File: config.mk
export PLATFORM = asap7
export DESIGN_NAME = huffman_pack
export DESIGN_NICKNAME = d
export VERILOG_FILES = /design/src/rtl/huffman_pkg.sv /design/src/rtl/huffman_code_table.sv /design/src/rtl/huffman_pack.sv
export SDC_FILE = /design/constraint.sdc
export NUM_CORES = 1
export LEC_CHECK = 0
export BUFFER_PORTS_ARGS = -buffer_cell BUFx4_ASAP7_75t_R
export CORE_MARGIN = 2
export CORE_UTILIZATION = 35
export CORNER = WC
export DETAILED_ROUTE_END_ITERATION = 8
export PLACE_DENSITY = 0.61
export SLEW_MARGIN = 30
export SYNTH_ARGS = -nofsm -noshare
export SYNTH_HDL_FRONTEND = slang
export SYNTH_SLANG_ARGS = --single-unit
File: constraint.sdc
# times in ps, capacitances in fF
create_clock -name clk -period 990 [get_ports clk]
set_input_delay 99 -clock clk [delete_from_list [all_inputs] [get_ports clk]]
set_output_delay 99 -clock clk [all_outputs]
set_load 2 [all_outputs]
File: src/rtl/huffman_pkg.sv
// Shared types and defaults for the Huffman bit packer and its downstream decoder.
package huffman_pkg;

  localparam int HUFF_W     = 8;
  localparam int HUFF_DEPTH = 16;

  typedef enum logic [1:0] {
    ST_CFG   = 2'd0,
    ST_RUN   = 2'd1,
    ST_FLUSH = 2'd2
  } huff_state_t;

  typedef struct packed {
    logic [HUFF_W-1:0] sym;
    logic [HUFF_W-1:0] code;
    logic [HUFF_W-1:0] width;
    logic              valid;
  } huff_entry_t;

endpackage

File: src/rtl/huffman_code_table.sv
// Symbol-to-code table: sequential fill through a write pointer, combinational
// lookup across all valid entries with the lowest index winning on duplicates.
module huffman_code_table
  import huffman_pkg::*;
#(
  parameter int W     = HUFF_W,
  parameter int DEPTH = HUFF_DEPTH
) (
  input  logic         clk,
  input  logic         rst,
  input  logic         clr,
  input  logic         wr_en,
  input  logic [W-1:0] wr_sym,
  input  logic [W-1:0] wr_code,
  input  logic [W-1:0] wr_width,
  input  logic [W-1:0] lk_sym,
  output logic         hit,
  output logic [W-1:0] hit_code,
  output logic [W-1:0] hit_width
);

  localparam int PW = $clog2(DEPTH + 1);
  localparam int IW = (DEPTH > 1) ? $clog2(DEPTH) : 1;

  logic [PW-1:0]    wr_ptr;
  logic [DEPTH-1:0] valid_q;
  logic [W-1:0]     sym_q   [DEPTH];
  logic [W-1:0]     code_q  [DEPTH];
  logic [W-1:0]     width_q [DEPTH];
  logic             wr_ok;
  logic [W-1:0]     wr_mask;

  assign wr_ok   = wr_en && (wr_ptr != PW'(DEPTH)) && (wr_width != '0) && (wr_width <= W'(W));
  // Bits above the code width are cleared so the packer can OR codes in blindly.
  assign wr_mask = ~({W{1'b1}} << wr_width);

  always_ff @(posedge clk) begin
    if (rst || clr) begin
      wr_ptr  <= '0;
      valid_q <= '0;
    end else if (wr_ok) begin
      wr_ptr                   <= wr_ptr + PW'(1);
      valid_q[wr_ptr[IW-1:0]]  <= 1'b1;
    end
  end

  always_ff @(posedge clk) begin
    if (wr_ok && !rst && !clr) begin
      sym_q[wr_ptr[IW-1:0]]   <= wr_sym;
      code_q[wr_ptr[IW-1:0]]  <= wr_code & wr_mask;
      width_q[wr_ptr[IW-1:0]] <= wr_width;
    end
  end

  always_comb begin
    hit       = 1'b0;
    hit_code  = '0;
    hit_width = '0;
    for (int i = DEPTH - 1; i >= 0; i--) begin
      if (valid_q[i] && (sym_q[i] == lk_sym)) begin
        hit       = 1'b1;
        hit_code  = code_q[i];
        hit_width = width_q[i];
      end
    end
  end

endmodule

File: src/rtl/huffman_pack.sv
// Huffman bit packer: maps symbols to variable-width codes and emits packed bytes on request.
// Define HUFF_PACK_ERR_CNT_EN to enable the saturating table-miss counter on err_cnt.
//
// state    | meaning
// ST_CFG   | table fill; no symbols accepted, datapath empty
// ST_RUN   | accept symbols, pop full bytes on d_req
// ST_FLUSH | no new symbols; pop full bytes, then a zero-padded partial byte
module huffman_pack
  import huffman_pkg::*;
#(
  parameter int W     = HUFF_W,
  parameter int DEPTH = HUFF_DEPTH
) (
  input  logic         clk,
  input  logic         rst,
  input  logic [W-1:0] d_conf,
  input  logic [W-1:0] h_conf,
  input  logic [W-1:0] w_conf,
  input  logic         en_conf,
  input  logic         new_conf,
  input  logic         conf_done,
  input  logic [W-1:0] sym_in,
  input  logic         sym_en,
  output logic         sym_rdy,
  input  logic         flush,
  input  logic         d_req,
  output logic [W-1:0] d_out,
  output logic         en_out,
  output logic         miss,
  output logic [7:0]   err_cnt,
  output logic         flush_done
);

  localparam int AW = 2 * W;
  localparam int CW = $clog2(AW + 1);

  huff_state_t   state_q, state_d;
  logic [AW-1:0] acc_q, acc_d, acc_base, app_bits;
  logic [CW-1:0] cnt_q, cnt_d, cnt_base, sh_amt;
  logic          tbl_hit;
  logic [W-1:0]  tbl_code, tbl_width;
  logic          accept, append, pop;
  logic          flush_done_d;

  huffman_code_table #(
    .W     (W),
    .DEPTH (DEPTH)
  ) u_table (
    .clk       (clk),
    .rst       (rst),
    .clr       (new_conf),
    .wr_en     (en_conf && (state_q == ST_CFG)),
    .wr_sym    (d_conf),
    .wr_code   (h_conf),
    .wr_width  (w_conf),
    .lk_sym    (sym_in),
    .hit       (tbl_hit),
    .hit_code  (tbl_code),
    .hit_width (tbl_width)
  );

  assign sym_rdy = (state_q == ST_RUN) && (cnt_q <= CW'(W));
  assign accept  = sym_en && sym_rdy;
  assign append  = accept && tbl_hit;

  always_comb begin
    pop = 1'b0;
    case (state_q)
      ST_RUN:   pop = d_req && (cnt_q >= CW'(W));
      ST_FLUSH: pop = d_req && (cnt_q != '0);
      default:  pop = 1'b0;
    endcase
  end

  // The append lands directly below whatever remains after this cycle's pop.
  always_comb begin
    acc_base = acc_q;
    cnt_base = cnt_q;
    if (pop) begin
      acc_base = acc_q << W;
      cnt_base = (cnt_q >= CW'(W)) ? (cnt_q - CW'(W)) : '0;
    end
    sh_amt   = CW'(AW) - cnt_base - CW'(tbl_width);
    app_bits = {{W{1'b0}}, tbl_code} << sh_amt;
    acc_d    = acc_base;
    cnt_d    = cnt_base;
    if (append) begin
      acc_d = acc_base | app_bits;
      cnt_d = cnt_base + CW'(tbl_width);
    end
  end

  always_comb begin
    state_d      = state_q;
    flush_done_d = 1'b0;
    case (state_q)
      ST_CFG: begin
        if (conf_done) state_d = ST_RUN;
      end
      ST_RUN: begin
        if (flush) begin
          if ((cnt_q == '0) && !append) flush_done_d = 1'b1;
          else                          state_d      = ST_FLUSH;
        end
      end
      ST_FLUSH: begin
        if (cnt_q == '0) begin
          flush_done_d = 1'b1;
          state_d      = ST_RUN;
        end
      end
      default: state_d = ST_CFG;
    endcase
  end

  always_ff @(posedge clk) begin
    if (rst || new_conf) begin
      state_q    <= ST_CFG;
      acc_q      <= '0;
      cnt_q      <= '0;
      d_out      <= '0;
      en_out     <= 1'b0;
      miss       <= 1'b0;
      flush_done <= 1'b0;
    end else begin
      state_q    <= state_d;
      acc_q      <= acc_d;
      cnt_q      <= cnt_d;
      en_out     <= pop;
      miss       <= accept && !tbl_hit;
      flush_done <= flush_done_d;
      if (pop) d_out <= acc_q[AW-1:W];
    end
  end

`ifdef HUFF_PACK_ERR_CNT_EN
  logic [7:0] err_q;

  always_ff @(posedge clk) begin
    if (rst) begin
      err_q <= '0;
    end else if (!new_conf && accept && !tbl_hit && (err_q != 8'hFF)) begin
      err_q <= err_q + 8'd1;
    end
  end

  assign err_cnt = err_q;
`else
  assign err_cnt = 8'd0;
`endif

endmodule

* After elaboration in Yosys (flattened, before gate mapping)
Memories as Yosys holds them, arrays and structs flattened.
Index checks and enable logic that the tools add are counted.
** Word-level totals
- Flip-flop bits (word level) :: 55
- Word-level logic and storage cells :: 158
- Memories :: 3
- Output and inout port bits :: 20
- Memory bits (writable) :: 384
- Input port bits :: 40
** Operators by class
- Order comparisons :: 5
- Reduce and logical (&&, ||, !) cells :: 40
- $add $sub $neg :: 5
- Muxes and demuxes :: 67
- Shifts and indexed selects :: 2
- Equality and inequality tests :: 23
- Bitwise logic cells :: 4
** Memory list
- u_table.code_q :: depth 16, width 8, rd ports 16, clocked after memory_dff 0, write ports 1, RTL line huffman_code_table.sv:28 : logic [W-1:0] code_q [DEPTH];
- u_table.sym_q :: depth 16, width 8, rd ports 16, clocked after memory_dff 0, write ports 1, RTL line huffman_code_table.sv:27 : logic [W-1:0] sym_q [DEPTH];
- u_table.width_q :: depth 16, width 8, rd ports 16, clocked after memory_dff 0, write ports 1, RTL line huffman_code_table.sv:29 : logic [W-1:0] width_q [DEPTH];
** Operator list (count)
- equality test 8 bit :: 16
- two-way mux 8 bit :: 16
- two-way mux 5 bit :: 19
- two-way mux 16 bit :: 2
- bitwise OR 16 bit :: 2
- logical AND 1 bit :: 30
- two-way mux 1 bit :: 22
- left shift 8 x 5 -> 16 bit :: 1
- bitwise AND 8 bit :: 1
- <= comparator 8 x 4 -> 1 bit, second input constant :: 1
- two-way mux 2 bit :: 4
- != test 2 bit, second input constant :: 4
- inverter 8 bit :: 1
- nonzero test 8 bit :: 1
- left shift 8 x 8 -> 8 bit, first input constant :: 1
- one-hot mux 2 bit (3 select lines) :: 1
- adder 5 x 1 -> 5 bit, second input constant :: 1
- adder 5 bit :: 1
- greater-or-equal comparator 5 x 4 -> 1 bit, second input constant :: 1
- <= comparator 5 x 4 -> 1 bit, second input constant :: 1
- zero test 5 bit :: 1
- less-than comparator 4 x 5 -> 1 bit, second input constant :: 1
- != test 5 bit, second input constant :: 1
- nonzero test 5 bit :: 1
- 12 further kinds :: 16

* Logic depth before layout (Yosys ltp)
Gate-level depths: netlist of the first run.
An unclocked memory read counts as a cell.
- Depth after elaboration :: 25
- Depth in mapped cells :: 20
- Gate-level depth less buffers :: 15

* Cells and area by module
From an unflattened synthesis of the first run, not the netlist that was laid out.
** Unflattened totals
- Cell total of the unflattened synthesis :: 2417
- Area, all modules :: 321.416 µm²
** By module, submodules not included
- huffman_code_table :: seq. area each 118.098 µm², instances 1, cells an instance 2022, area each 275.256 µm²
- huffman_pack :: seq. area each 9.914 µm², instances 1, cells an instance 395, area each 46.160 µm²

* Worst setup path before layout of the first run
OpenSTA, ideal clock, no wires.
- Kind :: input to register
- Start point :: input port sym_in[7]
- End point :: register acc_q[13]
- Library setup time :: 30.0 ps
- Arrival time :: 941.0 ps
- Path slack :: 19.0 ps
- Stages :: 19
- Path buffers :: 4
- Required time :: 960.0 ps
- Path through :: BUFx6f BUFx6f NOR2x1 OR5x1 OR3x1 BUFx6f OA211x2 OR4x1 AO21x1 AOI21x1 NOR3x2 AND2x2 FAx1 BUFx2 AO211x2 OA31x2 OA22x2 OA21x2 NOR2x1
** On the way
- Cells in the longest elaborated chain, start to end :: 22
- Elaborated cells on any way between the ends :: 85
- Classes of those cells :: add/sub (1); eq/ne (16); shift (1); mux (49); bitwise (1); reduce/logical (17)
** Ends and longest elaborated chain
- from (decl) :: RTL line huffman_pack.sv:22 : input logic [W-1:0] sym_in,
- equality test 8 bit :: RTL line huffman_code_table.sv:60 : if (valid_q[i] && (sym_q[i] == lk_sym)) begin
- logical AND 1 bit :: RTL line huffman_code_table.sv:60
- two-way mux 5 bit (16 in series) :: RTL line huffman_code_table.sv:60
- subtractor 5 bit :: RTL line huffman_pack.sv:83 : sh_amt = CW'(AW) - cnt_base - CW'(tbl_width);
- left shift 8 x 5 -> 16 bit :: RTL line huffman_pack.sv:84 : app_bits = {{W{1'b0}}, tbl_code} << sh_amt;
- bitwise OR 16 bit :: RTL line huffman_pack.sv:88 : acc_d = acc_base | app_bits;
- two-way mux 16 bit * :: RTL line huffman_pack.sv:87 : if (append) begin
- to (signal assigned) :: RTL line huffman_pack.sv:119 : acc_q <= '0;
- to (signal assigned) :: RTL line huffman_pack.sv:127 : acc_q <= acc_d;
- to (decl) :: RTL line huffman_pack.sv:38 : logic [AW-1:0] acc_q, acc_d, acc_base, app_bits;
Every way passes the cells marked *; elsewhere a longest branch is shown, timed or not.
A chain may end at the register's enable or synchronous reset.

==> results of run 1 <==
state kept, by name, indices dropped and copies added, names as in the netlist:
| register | cells |
|---|---|
| state_q | 2 |
| d_out | 8 |
| u_table.sym_q | 128 |
| en_out | 1 |
| u_table.width_q | 80 |
| u_table.valid_q | 16 |
| acc_q | 16 |
| cnt_q | 5 |
| u_table.wr_ptr | 5 |
| flush_done | 1 |
| miss | 1 |
| u_table.code_q | 128 |
Yosys cell counts (15+ instances only):
master,n
AND2x2,69
AND3x1,58
AND4x1,16
AO21x1,437
AO22x1,15
AOI21x1,24
BUFx2,163
DFFHQNx1,391
INVx1,57
NAND2x1,44
NOR2x1,372
NOR3x1,17
OA211x2,61
OA21x2,67
OR2x2,30
OR3x1,87
OR4x1,48
XNOR2x2,68
XOR2x2,43
what timing repair did:
item / in CTS / in global routing
hold buffers: 1 / 0
endpoints found under the hold margin: 1 / 0
setup endpoints to repair: 10 / 1
pin swaps: 1 / 0
setup buffers: 3 / 0
resized for setup: 0 / 1
critical path: cells and delay by family (launching register included):
kind | cells | cell delay [ps]
XOR/XNOR | 2 | 79
flip-flops | 1 | 93
AND/OR/NAND/NOR | 6 | 333
buffers and inverters | 3 | 108
adder cells (fa/ha/maj) | 1 | 60
AO/OA/AOI/OAI | 6 | 235
layout make-up:
type | count | area (sq um)
clock buffers | 34 | 9.59
well taps | 266 | 7.76
repair buffers | 271 | 24.8
inverters | 57 | 2.49
flip-flops and latches | 391 | 114
fillers | 3795 | 503
clock inverters | 7 | 1.88
tie cells | 8 | 0.350
multi-input cells | 1585 | 162
through the flow:
step,setup TNS (ps),hold WS [ps],util,cells,power (mW)
final,0,17.4,0.391,2619,0.732
after floorplan,0,76.1,-,2222,0.424
after global placement,-693,79.1,0.374,2563,0.436
after global routing,0,10.7,0.391,2619,0.749
after CTS,0,9.85,0.389,2613,0.736
after detailed placement,-825,78.9,0.375,2568,0.437
layout by cell type (no fill, tap or decap), types with 9 or more instances in the layout:
cell	instances
AO21x1	437
DFFHQNx1	391
NOR2x1	372
BUFx2	147
OR3x1	87
AND2x2	69
XNOR2x2	68
OA21x2	67
OA211x2	61
AND3x1	58
INVx1	57
BUFx4	51
OR4x1	48
NAND2x1	44
XOR2x2	43
BUFx3	37
OR2x2	29
BUFx6f	25
AOI21x1	24
BUFx16f	21
NOR3x1	17
AND4x1	16
AO22x1	15
XNOR2x1	14
OAI21x1	14
AO221x1	14
AND5x1	13
OR5x1	12
NAND3x1	9
cells by family (layout without fill, tap and decap cells):
kind of cell | after synthesis | after routing | share of synthesized area
flops | 391 | 391 | 0.390
xor+xnor | 125 | 125 | 0.0693
buf+inv | 238 | 369 | 0.0573
compound gates | 679 | 679 | 0.234
simple gates | 778 | 778 | 0.247
other cells | 1 | 8 | 0.000150
fa+ha+maj | 3 | 3 | 0.00210
layer usage:
layer	track usage	share of wire	up-vias
M1	-	-	7851
M2	0.191	0.44	11317
M3	0.145	0.47	988
M4	0.0122	0.079	73
M5	0.00797	0.014	0
M6	0	0	0
M7	0	0	-
report_power, final:
part	switching (mW)	internal, mW	leakage (nW)	total, mW
combinational	0.0230	0.0220	3010	0.0480
clock	0.140	0.168	228	0.308
sequential	0.00268	0.372	1260	0.376
path summary, 6_finish.rpt:
path / to / depth (start not counted)
setup / recovery: acc_q[3] / 18
setup reg to reg: acc_q[3] / 18
hold reg to reg: u_table.width_q[3][4] / 1
hold / removal: en_out / 2
==> reports/results.ini, run 1 <==
[yosys]
synth-seq-area-share=0.390
syn_area_sq_um=292
async_flop_share=0
synth.area.top_cells=DFFHQNx1 (39%), AO21x1 (13%), NOR2x1 (11%), BUFx2 (4.1%), XNOR2x2 (3.7%)
synth_seq_cells=391
synth.yosys.warnings=1
ys_types=46
synth_area_per_cell_sq_um=0.132
synth_top_area_frac=0.390
yosys_most_used_dff=DFFHQNx1
synth_area_leader_cell=DFFHQNx1
syn_inst=2215

[critical_path]
cpMostUsedCell=OA21x2
max_stage_delay_ps=93
crit_arrival_ps=1059
critPathRequiredTime_ps=1102
worstReg2RegStart=u_table.sym_q[14][2]
reg2reg_slack_ps=43
path_cells=XNOR2x1 -> OR5x1 -> BUFx3 -> OR4x1 -> OA21x2 -> OA211x2 -> OA21x2 -> OA21x2 -> BUFx3 -> OR2x2 -> FAx1 -> OR5x1 -> AO21x1 -> XNOR2x1 -> BUFx2 -> NOR2x1 -> AND4x1 -> OA21x2
cp_slowest_cell=DFFHQNx1
startpoint_type=flop
endpoint_kind=flop
cp-startpoint=u_table.sym_q[14][2]
worstPathMaxFanout=4
worstSetupPathType=reg2reg

[clock_tree]
cts-htree-levels=1
clock_sinks=391
cts_made_buffers=24
root_buffer=BUFx8
clk_latency_ps=148
cts_tree=done
clk_pin_slew_ps=25
clockBufferDepth=3

[die]
rows=106
io_pins=60
dieArea_sq_um=1080
die_w_microns=32.9
core_sq_um=825
start_util=0.354
die_h_microns=32.9

[run_status]
run_status=completed

[place]
gp_congestion=0.582
port_buffers=51
dpl.hpwl_microns=5090
place_ws_ps=-77.9
place_area_sq_um=309

[drt]
totalWireLength_microns=6920
drt_iter0_drc=525
dr.pass1.iters=4
wl_m4_microns=549
drc=0
wl_per_cell_microns=2.64
via_count=20229
ant_nets=0
viasPerCell=7.72
wl_m3_microns=3250
wl_m2_microns=3020

[layout]
finalNetCount=2381
design_area_sq_um=322
area_delta_synth_final_pct=10.3
drive_above_1_share=0.288
diodes=0

[power_and_ir_drop]
peakVddDrop_uv=1270
power_density_nw_per_um2=2270
p_leak_nw=4500

[timing]
fin_worst_skew_ps=21.8
rsz0062_at_grt=no
period_minus_slack_ps=947
slew-limit-headroom=0.380
setup_viol=0
final_hold_viol_count=0
setup_ws_ps=42.6
finalMaxSlewViolations=0
fmax_mhz=1060
worst_slew_pin_slew_ps=198
post-route-period-util=0.957

[min_path]
min_path_type=in2reg
hp-start=d_req

[global_route]
grt_pass1_vias=17692
grt_overflow=0
grt_max_degree=48
track_usage=0.0737
grt_pass1_wl_microns=10200

[run]
drv_cap=0

Note: power is estimated with default switching activity, not from simulation.
==> inputs of run 2 (changes only) <==
- CTS_BUF_LIST: default -> BUFx4_ASAP7_75t_R BUFx8_ASAP7_75t_R
==> run 2 against run 1 <==
  * Sequential share of layout area decreased by 0.11 points
  * Cell count increased by 1.6%
  * Worst setup slack lost 0.60 ps
  * Utilization rose by 0.12 points
  * Largest cell class unchanged
  * Largest power group unchanged
  * Highest routed layer unchanged
==> reports/results.ini, run 2 (synthesis results as in run 1) <==
[min_path]
min_path_type=in2reg

[layout]
fin_util=0.392  ; +0.00118
design_area_sq_um=323  ; +0.30%
drive_above_1_share=0.300  ; +0.0122
fillers=3842  ; +1.2%
area_delta_synth_final_pct=10.7
layout_common_cells=AO21x1 (437), DFFHQNx1 (391), NOR2x1 (372)
final_common_cell=AO21x1
diodes=0  ; unchanged
finalNetCount=2405  ; +1.0%

[power_and_ir_drop]
p_leak_nw=4490  ; about the same
internal_power_mw=0.572  ; +1.8%
swShare=0.217  ; -0.00978
p_comb_frac=0.065  ; about the same
p_clk_frac=0.423  ; +0.002
seq_power_share=0.512  ; -0.002
peakVddDrop_uv=872  ; -31%
power_density_nw_per_um2=2280  ; +0.25%
power_switching_mw=0.160  ; -3.8%
total_power_mw=0.737  ; +0.56%

[place]
gp_congestion=0.582  ; unchanged
place_ws_ps=-77.9  ; unchanged
dpl.hpwl_microns=5090  ; unchanged
place_area_sq_um=309  ; unchanged
port_buffers=51  ; unchanged

[drt]
dr.pass1.iters=4  ; unchanged
viasPerCell=7.66  ; -0.78%
totalWireLength_microns=6940  ; +0.27%
drt_iter0_drc=534  ; +1.7%
wl_per_cell_microns=2.61  ; -1.3%
via_count=20386  ; +0.78%
ant_nets=0  ; unchanged
wl_m2_microns=3010  ; -0.33%
drc=0  ; unchanged
wl_m3_microns=3230  ; -0.65%
wl_m4_microns=583  ; +6.2%

[timing]
setup_viol=0  ; unchanged
worst_slew_pin_slew_ps=201  ; +3.12 ps
final_hold_viol_count=0  ; unchanged
rsz0062_at_grt=no
slew-limit-headroom=0.371  ; -0.00975
post-route-period-util=0.958  ; about the same
setup_ws_ps=42.0  ; -0.605 ps
period_minus_slack_ps=948  ; +0.605 ps
fmax_mhz=1050  ; about the same
finalMaxSlewViolations=0  ; unchanged
fin_worst_skew_ps=12.9  ; -8.83 ps

[critical_path]
startpoint_type=flop
worstSetupPathType=reg2reg
critPathRequiredTime_ps=1087  ; -15 ps
endpoint_kind=flop
cpMostUsedCell=OA21x2
crit_arrival_ps=1045  ; -14 ps
cp_slowest_cell=DFFHQNx1
worstPathMaxFanout=10  ; +6
max_stage_delay_ps=92  ; about the same
path_cells=XNOR2x1 -> OR5x1 -> BUFx3 -> OR4x1 -> OA21x2 -> OA211x2 -> OA21x2 -> OA21x2 -> BUFx3 -> OR2x2 -> FAx1 -> OR5x1 -> AO21x1 -> XNOR2x1 -> OR2x2 -> OR4x1 -> AOI21x1

[die]
io_pins=60  ; unchanged
start_util=0.354  ; unchanged
core_sq_um=825  ; unchanged
dieArea_sq_um=1080  ; unchanged
rows=106  ; unchanged
die_w_microns=32.9  ; unchanged
die_h_microns=32.9  ; unchanged

[clock_tree]
cts-htree-levels=2  ; +1
clockBufferDepth=3  ; unchanged
clk_latency_ps=129  ; -19 ps
root_buffer=BUFx8
cts_tree=done
clock_sinks=391  ; unchanged
clk_pin_slew_ps=22  ; -3 ps
cts_made_buffers=49  ; +100%
cts_hold_buf=0  ; -1

[global_route]
grt_pass1_vias=17933  ; +1.4%
track_usage=0.0745  ; +0.000854
grt_pass1_wl_microns=10300  ; +0.69%
grt_overflow=0  ; unchanged
grt_max_degree=48  ; unchanged

[run]
drv_cap=0  ; unchanged

[run_status]
run_status=completed

run 2: worst max-delay path: cells and delay by family (launching register included):
family / cells / cell delay (ps)
DFF: 1 / 92
xor gates and xnor gates: 2 / 77
adders and majority gates: 1 / 60
buffers and inverters: 2 / 75
AOI/OAI and AO/OA: 6 / 222
and+or+nand+nor: 6 / 384
run 2: cell type report:
cell class / instances / area, sq um / share of cell area
multi-input combinational: 1585 / 161 / 0.499
tie: 8 / 0.350 / 0.00108
clock buffer: 73 / 11.6 / 0.0359
tap: 266 / 7.76 / 0.0240
inverter: 57 / 2.49 / 0.00771
timing repair buffer: 270 / 24.7 / 0.0765
clock inverter: 10 / 1.01 / 0.00311
sequential: 391 / 114 / 0.353
run 2: what timing repair did:
action,4_1_cts,5_1_grt
hold endpoints to repair,0,0
endpoints found under the setup margin,7,0
setup buffers,3,0
resized for setup,0,0
run 2: metal layers:
metal,GRT usage,vias to the layer above,share of wire
M1,-,7917,-
M2,0.190,11363,0.43
M3,0.146,1010,0.47
M4,0.0150,96,0.084
M5,0.0112,0,0.016
M6,0,0,0
M7,0,-,0
run 2: per-stage QoR:
step | setup TNS, ps | instances | hold slack (ps)
floorplan | 0 | 2222 | 76.1
global placement | -693 | 2563 | 79.1
detailed placement | -825 | 2568 | 78.9
CTS | 0 | 2654 | 2.83
global route | 0 | 2660 | 2.00
finish | 0 | 2660 | 11.0
run 2: final timing paths:
| path | startpoint | to | slack (ps) | cells after the start |
|---|---|---|---|---|
| setup / recovery | u_table.sym_q[14][2] | acc_q[1] | 42 | 17 |
| hold reg to reg | u_table.width_q[3][4] | u_table.width_q[3][4] | 79 | 1 |
| setup reg to reg | u_table.sym_q[14][2] | acc_q[1] | 42 | 17 |
| hold / removal | sym_en | miss | 11 | 2 |
run 2: power by group through the flow:
stage,logic [mW],registers [mW],clock network [mW]
floorplan,0.0352,0.388,0
global placement,0.0476,0.389,0
detailed placement,0.0480,0.389,0
CTS,0.0481,0.377,0.315
global route,0.0499,0.377,0.328
finish,0.0479,0.377,0.312
==> inputs of run 3 (changes only) <==
- CORE_UTILIZATION: 35 -> 25
- PLACE_DENSITY: 0.61 -> 0.49
==> run 3 against run 2 <==
  * Non-clock buffer count grew 19
  * Register-to-register slack gained 5 ps
  * Highest routed layer unchanged
  * Critical path depth shrank 1
  * Largest cell class unchanged
  * Sequential share of layout area shrank 0.62 points
  * Combinational power grew 3%
  * Largest power group unchanged
  * Sequential power is essentially flat
  * Final area grew 1.8%
  * Clock power grew 9.9%
==> reports/results.ini, run 3 (synthesis results as in run 1) <==
[drt]
totalWireLength_microns=7700  ; +11%
via_count=20797  ; +2.0%
wl_m3_microns=3420  ; +5.9%
viasPerCell=7.59  ; -1.0%
dr.pass1.iters=4  ; unchanged
drc=0  ; unchanged
wl_m2_microns=3590  ; +19%
ant_nets=0  ; unchanged
drt_iter0_drc=514  ; -3.7%
wl_m4_microns=574  ; -1.5%
wl_per_cell_microns=2.81  ; +7.7%

[place]
dpl.hpwl_microns=5610  ; +10%
port_buffers=51  ; unchanged
gp_congestion=0.569  ; -2.2%
place_area_sq_um=312  ; +0.84%

[timing]
fin_worst_skew_ps=13.6  ; +0.707 ps
fmax_mhz=1060  ; +0.48%
post-route-period-util=0.953  ; -0.00457
final_hold_viol_count=0  ; unchanged
worst_slew_pin_slew_ps=193  ; -8.81 ps
slew-limit-headroom=0.398  ; +0.0275
rsz0062_at_grt=no
period_minus_slack_ps=943  ; -4.52 ps
tns_ps=0  ; unchanged
finalMaxSlewViolations=0  ; unchanged
setup_viol=0  ; unchanged

[layout]
layout_common_cells=AO21x1 (437), DFFHQNx1 (391), NOR2x1 (372)
finalNetCount=2427  ; +0.91%
area_delta_synth_final_pct=12.7
diodes=0  ; unchanged
design_area_sq_um=329  ; +1.8%
seqCellArea_sq_um=114  ; unchanged
final_common_cell=AO21x1
multi_input_area_sq_um=161  ; unchanged
drive_above_1_share=0.309  ; +0.00894
fillers=4997  ; +30%

[die]
core_sq_um=1160  ; +41%
io_pins=60  ; unchanged
start_util=0.252  ; -0.102
dieArea_sq_um=1460  ; +35%
die_w_microns=38.2  ; +16%
rows=126  ; +19%
die_h_microns=38.2  ; +16%

[global_route]
grt_pass1_wl_microns=11200  ; +9.0%
grt_max_degree=44  ; -8.3%
grt_pass1_vias=18346  ; +2.3%
grt_overflow=0  ; unchanged
track_usage=0.0618  ; -0.0127

[critical_path]
endpoint_kind=flop
endpoint=acc_q[8]
critPathRequiredTime_ps=1094  ; +7 ps
startpoint_type=flop
regToRegEndpoint=acc_q[8]
worstSetupPathType=reg2reg
cp-startpoint=u_table.sym_q[9][3]
crit_arrival_ps=1047  ; +2 ps
r2r_cells=16  ; -1
worstPathMaxFanout=7  ; -3
reg2reg_slack_ps=47  ; +5 ps
worstReg2RegStart=u_table.sym_q[9][3]

[power_and_ir_drop]
power_switching_mw=0.171  ; +7.2%
total_power_mw=0.769  ; +4.4%
p_clk_frac=0.446  ; +0.023
power_density_nw_per_um2=2340  ; +2.5%
swShare=0.223  ; +0.00579
p_comb_frac=0.064  ; about the same
internal_power_mw=0.593  ; +3.6%
peakVddDrop_uv=1080  ; +24%
seq_power_share=0.490  ; -0.022
p_leak_nw=4600  ; +2.3%

[clock_tree]
clk_pin_slew_ps=24  ; +2 ps
cts_made_buffers=52  ; +6.1%
cts_tree=done
clockBufferDepth=3  ; unchanged
root_buffer=BUFx8
cts-htree-levels=2  ; unchanged
clk_latency_ps=135  ; +5 ps
clock_sinks=391  ; unchanged

[run_status]
run_status=completed

[run]
drv_cap=0  ; unchanged

[min_path]
min_path_type=in2reg

==> run 3: stage by stage <==
| stage | std cells | hold slack (ps) | setup WS (ps) | util |
|---|---|---|---|---|
| floorplan | 2222 | 76.1 | 19.0 | - |
| global placement | 2627 | 79.6 | -54.7 | 0.268 |
| detailed placement | 2633 | 79.0 | -63.9 | 0.269 |
| CTS | 2731 | 16.1 | 44.5 | 0.282 |
| global route | 2741 | 15.6 | 20.5 | 0.284 |
| finish | 2741 | 28.1 | 46.5 | 0.284 |
==> run 3: cell type report <==
type	instances	share of cell area
Inverter	57	0.00757
Clock buffer	81	0.0391
Sequential cell	391	0.346
Tap cell	316	0.0280
Clock inverter	14	0.00602
Tie cell	8	0.00106
Timing Repair Buffer	289	0.0817
Multi-Input combinational cell	1585	0.490
==> run 3: power groups by stage <==
stage | Sequential [mW] | Clock [mW] | Combinational [mW]
floorplan | 0.388 | 0 | 0.0352
global route | 0.377 | 0.363 | 0.0519
global placement | 0.389 | 0 | 0.0488
detailed placement | 0.389 | 0 | 0.0491
finish | 0.377 | 0.343 | 0.0494
CTS | 0.377 | 0.347 | 0.0493
==> run 3: routing by layer <==
| metal | track usage | share of wire | up-vias |
|---|---|---|---|
| M2 | 0.163 | 0.47 | 11775 |
| M1 | - | - | 7969 |
| M7 | 0 | 0 | - |
| M4 | 0.0133 | 0.075 | 99 |
| M5 | 0.00932 | 0.015 | 0 |
| M6 | 0 | 0 | 0 |
| M3 | 0.115 | 0.44 | 954 |
==> run 3: worst max-delay path, cell delays in order, from the launching register on <==
cell	delay, ps
DFFHQNx1	104
XNOR2x2	67
OR4x1	65
OR3x1	72
BUFx2	48
BUFx2	45
OA21x2	44
OR3x1	45
OA211x2	53
AO21x1	52
XNOR2x2	61
XNOR2x1	42
XNOR2x2	63
AND2x2	36
AND2x2	30
OR4x1	60
AOI21x1	20
==> run 3: repair_timing <==
item	CTS	global route
endpoints found under the setup margin	1	0
endpoints found under the hold margin	1	0
setup buffers	2	0
hold buffers	1	0
resized for setup	0	0
==> run 3: worst min path at each step <==
stage               depth (start not counted)  slack (ps)                   start                endpoint
global placement                            1          80  u_table.width_q[11][4]  u_table.width_q[11][4]
floorplan                                   1          76  u_table.width_q[14][4]  u_table.width_q[14][4]
global route                                2          16                   d_req                  en_out
finish                                      2          28                   d_req                  en_out
CTS                                         2          16                   d_req                  en_out
detailed placement                          1          79   u_table.width_q[1][4]   u_table.width_q[1][4]
